[config.mk]
export PLATFORM = ihp-sg13g2
export DESIGN_NAME = ifu_exu_ibuf
export DESIGN_NICKNAME = d
export VERILOG_FILES = /design/src/rtl/ifu_exu_ibuf_pkg.sv /design/src/rtl/ifu_exu_ibuf_entry_mem.sv /design/src/rtl/ifu_exu_ibuf.sv
export SDC_FILE = /design/constraint.sdc
export NUM_CORES = 1
export LEC_CHECK = 0
export ABC_CLOCK_PERIOD_IN_PS = 1200
export BUFFER_PORTS_ARGS = -buffer_cell sg13g2_buf_2
export CAP_MARGIN = 40
export CORE_ASPECT_RATIO = 2
export CORE_MARGIN = 20
export CORE_UTILIZATION = 46
export DETAILED_ROUTE_END_ITERATION = 16
export GPL_TIMING_DRIVEN = 0
export PLACE_DENSITY = 0.75
export SETUP_SLACK_MARGIN = 0.1
export SLEW_MARGIN = 25
export SYNTH_ARGS = -nofsm -noshare
export SYNTH_HDL_FRONTEND = slang
export SYNTH_SLANG_ARGS = --single-unit
[constraint.sdc]
create_clock -name clk -period 1.2 [get_ports clk]
set_clock_uncertainty 0.15 [all_clocks]
set_input_delay 0.24 -clock clk [delete_from_list [all_inputs] [get_ports clk]]
set_output_delay 0.24 -clock clk [all_outputs]
set_load 0.02 [all_outputs]
[src/rtl/ifu_exu_ibuf_pkg.sv]
// ifu_exu_ibuf_pkg: shared widths, buffer defaults and rv32 length pre-decode
package ifu_exu_ibuf_pkg;
  localparam int PC_SIZE = 32;
  localparam int XLEN = 32;
  localparam int IBUF_DEPTH = 2;
  localparam logic [31:0] NOP_INSTR = 32'h0000_0013;
  function automatic logic is_rv32(input logic [1:0] lo);
    return lo == 2'b11;
  endfunction
endpackage

[src/rtl/ifu_exu_ibuf_entry_mem.sv]
// ifu_exu_ibuf_entry_mem: DEPTH x W register array, one write port, async read port
module ifu_exu_ibuf_entry_mem #(
  parameter int DEPTH = 2,
  parameter int W = 64,
  parameter int AW = $clog2(DEPTH)
) (
  input  logic          clk,
  input  logic          rst_n,
  input  logic          we,
  input  logic [AW-1:0] waddr,
  input  logic [W-1:0]  wdata,
  input  logic [AW-1:0] raddr,
  output logic [W-1:0]  rdata
);
  logic [W-1:0] mem_q [DEPTH];
  logic [W-1:0] mem_d [DEPTH];
  // next array contents: only the addressed entry changes on a write
  always_comb begin
    mem_d = mem_q;
    if (we) mem_d[waddr] = wdata;
  end
  // entries are cleared on reset so the read port never shows X
  always_ff @(posedge clk or negedge rst_n) begin
    if (!rst_n) mem_q <= '{default: '0};
    else mem_q <= mem_d;
  end
  assign rdata = mem_q[raddr];
endmodule

[src/rtl/ifu_exu_ibuf.sv]
// ifu_exu_ibuf: IFU->EXU instruction FIFO with flush and rv32 pre-decode; IFU_EXU_IBUF_BYPASS_EN adds an empty-buffer pass-through
module ifu_exu_ibuf
  import ifu_exu_ibuf_pkg::*;
#(
  parameter int DEPTH = IBUF_DEPTH,
  parameter int PC_W = PC_SIZE,
  parameter int IR_W = XLEN,
  parameter logic [IR_W-1:0] NOP_IR = IR_W'(NOP_INSTR)
) (
  input  logic                     clk,
  input  logic                     rst_n,
  input  logic                     ibuf_i_ifu_valid,
  output logic                     ibuf_o_ifu_ready,
  input  logic [PC_W-1:0]          ibuf_i_pc,
  input  logic [IR_W-1:0]          ibuf_i_ir,
  input  logic                     ibuf_i_flush_req,
  output logic                     ibuf_o_exu_valid,
  input  logic                     ibuf_i_exu_ready,
  output logic [PC_W-1:0]          ibuf_o_pc,
  output logic [IR_W-1:0]          ibuf_o_ir,
  output logic                     ibuf_o_rv32,
  output logic [$clog2(DEPTH):0]   ibuf_o_count,
  output logic                     ibuf_o_empty
);
  localparam int AW = $clog2(DEPTH);
  localparam int CW = AW + 1;
  logic [AW-1:0] wr_ptr_q, wr_ptr_d, rd_ptr_q, rd_ptr_d;
  logic [CW-1:0] count_q, count_d;
  logic [PC_W-1:0] last_pc_q, last_pc_d;
  logic [PC_W-1:0] head_pc;
  logic [IR_W-1:0] head_ir;
  logic empty, push, pop, byp;
  assign empty = count_q == '0;
  assign ibuf_o_ifu_ready = count_q != CW'(DEPTH);
`ifdef IFU_EXU_IBUF_BYPASS_EN
  assign byp = empty & ibuf_i_ifu_valid & ibuf_i_exu_ready & !ibuf_i_flush_req;
`else
  assign byp = 1'b0;
`endif
  assign push = ibuf_i_ifu_valid & ibuf_o_ifu_ready & !ibuf_i_flush_req & !byp;
  assign pop = !empty & !ibuf_i_flush_req & ibuf_i_exu_ready;
  ifu_exu_ibuf_entry_mem #(.DEPTH(DEPTH), .W(PC_W + IR_W)) u_mem (
    .clk   (clk),
    .rst_n (rst_n),
    .we    (push),
    .waddr (wr_ptr_q),
    .wdata ({ibuf_i_pc, ibuf_i_ir}),
    .raddr (rd_ptr_q),
    .rdata ({head_pc, head_ir})
  );
  // head view: bypassed pair, buffered head, or last head PC with a NOP when empty
  always_comb begin
    ibuf_o_exu_valid = (!empty | byp) & !ibuf_i_flush_req;
    ibuf_o_pc = byp ? ibuf_i_pc : empty ? last_pc_q : head_pc;
    ibuf_o_ir = byp ? ibuf_i_ir : empty ? NOP_IR : head_ir;
    ibuf_o_rv32 = is_rv32(ibuf_o_ir[1:0]);
    ibuf_o_count = count_q;
    ibuf_o_empty = empty;
  end
  // pointer and occupancy update; flush returns everything to the origin
  always_comb begin
    wr_ptr_d = ibuf_i_flush_req ? '0 : wr_ptr_q + AW'(push);
    rd_ptr_d = ibuf_i_flush_req ? '0 : rd_ptr_q + AW'(pop);
    count_d = ibuf_i_flush_req ? '0 : count_q + CW'(push) - CW'(pop);
    last_pc_d = ibuf_o_pc;
  end
  // state registers
  always_ff @(posedge clk or negedge rst_n) begin
    if (!rst_n) begin
      wr_ptr_q <= '0;
      rd_ptr_q <= '0;
      count_q <= '0;
      last_pc_q <= '0;
    end else begin
      wr_ptr_q <= wr_ptr_d;
      rd_ptr_q <= rd_ptr_d;
      count_q <= count_d;
      last_pc_q <= last_pc_d;
    end
  end
endmodule

==> impl_metrics.csv <==
group,metric,value,unit
floorplan,start_util,46.8,%
detailed_routing,antenna_left,0,
power,p_leak,764,nW
floorplan,io_pins,139,
synth,yosysWarnings,1,
run_status,outcome,"finished, violations left",
finish,stdcell_area,20700,um^2
placed_design,dp_cells,790,
clocking,clockBufferDepth,3,
power,switchingPower,3.81,mW
synth,yosysTopAreaCell,"dfrbpq_1",
synth,synth_top_area_share,60.1,%
critical_path,worst_setup_path_end_kind,"register",
critical_path,critPathMaxFanout,6,
power,pwr-share-seq,50.4,%
synth,synth_common_cells,"dfrbpq_1, mux2_1, a21oi_1",
critical_path,startpoint_type,"register",
placed_design,dp_hpwl,23000,um
sta,setup_viol,219,
clocking,cts_tree,"done",
synth,ys_seq_area_share,60.1,%
sta,period_minus_slack,1.82,ns
synth,netlist_instances,588,
placed_design,port-buffer-count,136,
synth,ys_ff_latch,164,
critical_path,arrival,1.92,ns
power,vdd_drop_max,31.2,mV
global_routing,grt_pass1_wl,49200,um
sta,worst_slew_pin_slew,0.254,ns
synth,synth_area_leaders,"dfrbpq_1, mux2_1, a21oi_1",
synth,synth.distinct_cells,25,
detailed_routing,drcViolationCount,0,
global_routing,grt-ovfl-total,0,
synth,synth_compound_area_share,6.81,%
detailed_routing,dr.pass1.iters,4,
sta,fanout_violations,1,
run_status,violations,"fanout limit, setup timing",
clocking,cts_root_buffer,"buf_8",
clocking,numClockSinks,164,
clocking,numCtsBuffers,49,
placed_design,placed_cell_area,15400,um^2
critical_path,critPathSlowestCell,"dfrbpq_2",
sta,timing.fmax,549,MHz
finish,drive_above_1_share,33.3,%
sta,grt_setup_unrepaired,"yes",
finish,diodes,0,
sta,min_period_over_period,152,%
clocking,clk_latency,0.37,ns
detailed_routing,drt-wirelength-per-cell,33.5,um
finish,synthToLayoutAreaGrowth,54.6,%
finish,finalNonFillerCells,990,
power,p_per_area,921,nW/um^2
sta,report.final.slew_viol_count,0,
synth,synthMuxAreaShare,17.5,%
sta,hold_viol_final,0,
power,p_comb_share,19.2,%
floorplan,die-area,45100,um^2
synth,syn-num-nets,657,
critical_path,crit_path_frequent_cell,"buf_1",
synth,synthXorXnorAreaFrac,0.109,%
synth,synth_comb_area_leader,"multiplexers",
global_routing,antenna_found_initial,0,
detailed_routing,vias_per_cell,6.10,
placed_design,place_congestion,0.539,
synth,synthSimpleGateAreaFrac,9.30,%
critical_path,path_class,"reg -> reg",
floorplan,die_y,281,um
finish,nNetsFinal,1056,
synth,synth-main-ff-cell,"dfrbpq_1",
synth,netlist_area,13400,um^2
power,intPower,15.2,mW
sta,max_slew_margin,89.9,%
global_routing,track_usage,9.75,%
detailed_routing,routed_wl,33200,um
synth,synth.most_common_cell,"dfrbpq_1",
clocking,htree_levels,5,
sta,fin_ws,-0.621,ns
run,maxCapViolCount,0,
critical_path,max_stage_delay,0.20,ns
global_routing,grt_pass1_vias,6441,
floorplan,taps,0,
min_path,hold_class,"in -> reg",
detailed_routing,vias,6041,
power,pwr-share-clk,30.4,%
critical_path,worst_ep_required_time,1.30,ns
detailed_routing,drtIter0Drc,253,
critical_path,crit_chain,"buf_16 > or2_2 > buf_8 > inv_8 > buf_16 > buf_16 > buf_16 > nand2_2 > o21ai_1 > buf_1 > buf_2 > buf_2 > buf_1 > buf_1 > buf_1 > buf_1 > buf_1 > buf_1 > buf_1",
clocking,clk_pin_slew,0.03,ns
global_routing,grt_max_degree,17,
floorplan,rows,63,
synth,avgSynthCellArea,22.7,um^2
floorplan,dieWidth,161,um
power,switching_share,20.0,%
floorplan,coreArea,28600,um^2
[through the flow]
step | hold WS, ns | utilization [%] | TNS [ns] | power (mW) | worst slack, ns
6_report | 0.0239 | 72.3 | -82.13 | 19.0 | -0.621
5_1_grt | 0.0109 | 72.3 | -98.11 | 19.7 | -0.731
4_1_cts | 0.00240 | 70.0 | -73.25 | 18.8 | -0.624
3_5_place_dp | 0.134 | 53.9 | -134.27 | 12.2 | -0.818
3_3_place_gp | 0.130 | 52.2 | -220.26 | 12.0 | -1.32
2_1_floorplan | 0.147 | - | -1.14 | 11.2 | -0.0286
[per-layer routing]
layer	wire (um)	part of all wire, %	GRT usage (%)	vias to the layer above
Metal2	19300	58	26.7	2945
Metal1	-	-	-	2971
Metal3	13100	39	13.6	125
Metal5	0	0	0	-
Metal4	801	2.4	0.178	0
[logic make-up (layout without fill, tap and decap cells)]
group                  after synthesis  after routing
AND/OR/NAND/NOR                    147            147
flip-flops                         164            164
multiplexers                       129            129
AO/OA/AOI/OAI                      100            100
XOR/XNOR                             1              1
buffers and inverters               47            449
[layout by cell type (no fill, tap or decap), types with 2 or more instances in the layout]
master | synthesis | layout
nand2_2 | 0 | 9
inv_1 | 1 | 5
nor2b_1 | 32 | 32
nor2_1 | 3 | 2
nand3b_1 | 3 | 3
buf_8 | 8 | 97
nand3_1 | 6 | 6
o21ai_1 | 34 | 34
dlygate4sd3_1 | 0 | 68
mux2_1 | 129 | 129
buf_2 | 11 | 125
a21oi_1 | 65 | 37
dfrbpq_2 | 0 | 3
a21oi_2 | 0 | 28
inv_4 | 1 | 2
dfrbpq_1 | 164 | 161
nand2_1 | 64 | 55
buf_4 | 4 | 3
buf_16 | 8 | 58
buf_1 | 12 | 90
nand2b_1 | 34 | 34
[cell type report]
cell class | count | area [um^2]
Fill cell | 1068 | 7910
Clock inverter | 4 | 21.8
Multi-Input combinational cell | 377 | 4700
Timing Repair Buffer | 348 | 4980
Sequential cell | 164 | 8040
Inverter | 4 | 45.4
Clock buffer | 50 | 1510
Buffer | 43 | 1370
[critical path, delay by kind of cell (launching register included)]
family          cells  cell delay (ns)
buf+inv            16             1.09
flops               1             0.20
simple gates        2             0.18
compound gates      1             0.07
[timing repair]
action,CTS,global route
endpoints found under the setup margin,243,249
setup buffers,55,23
gates cloned,0,0
pin swaps,11,10
gates resized for setup,184,50
hold buffers,68,0
endpoints found under the hold margin,132,0
[path summary, 6_finish.rpt]
check | startpoint | end | slack [ns] | depth (start not counted)
hold / removal | ibuf_i_ifu_valid | ibuf_o_count[0] | 0.02 | 4
setup reg to reg | ibuf_o_count[0] | last_pc_q[1] | -0.62 | 19
max in group asynchronous | rst_n | u_mem.mem_q[82] | -0.04 | 5
hold reg to reg | last_pc_q[25] | last_pc_q[25] | 0.14 | 2
setup / recovery | ibuf_o_count[0] | last_pc_q[1] | -0.62 | 19
min in group asynchronous | rst_n | u_mem.mem_q[94] | 0.11 | 2
[registers in the layout, summed over array words and instances (netlist names)]
register and flops:
last_pc_q 32, u_mem.mem_q 128, wr_ptr_q 1, rd_ptr_q 1
ibuf_o_count 2
[power by group through the flow]
stage	sequential, mW	clock (mW)	combinational [mW]
2_1_floorplan	9.47	0	1.69
3_3_place_gp	9.59	0	2.41
3_5_place_dp	9.63	0	2.58
4_1_cts	9.58	5.83	3.37
5_1_grt	9.68	6.07	3.91
6_report	9.60	5.79	3.65
No activity file was read; power rests on OpenSTA's default activity.
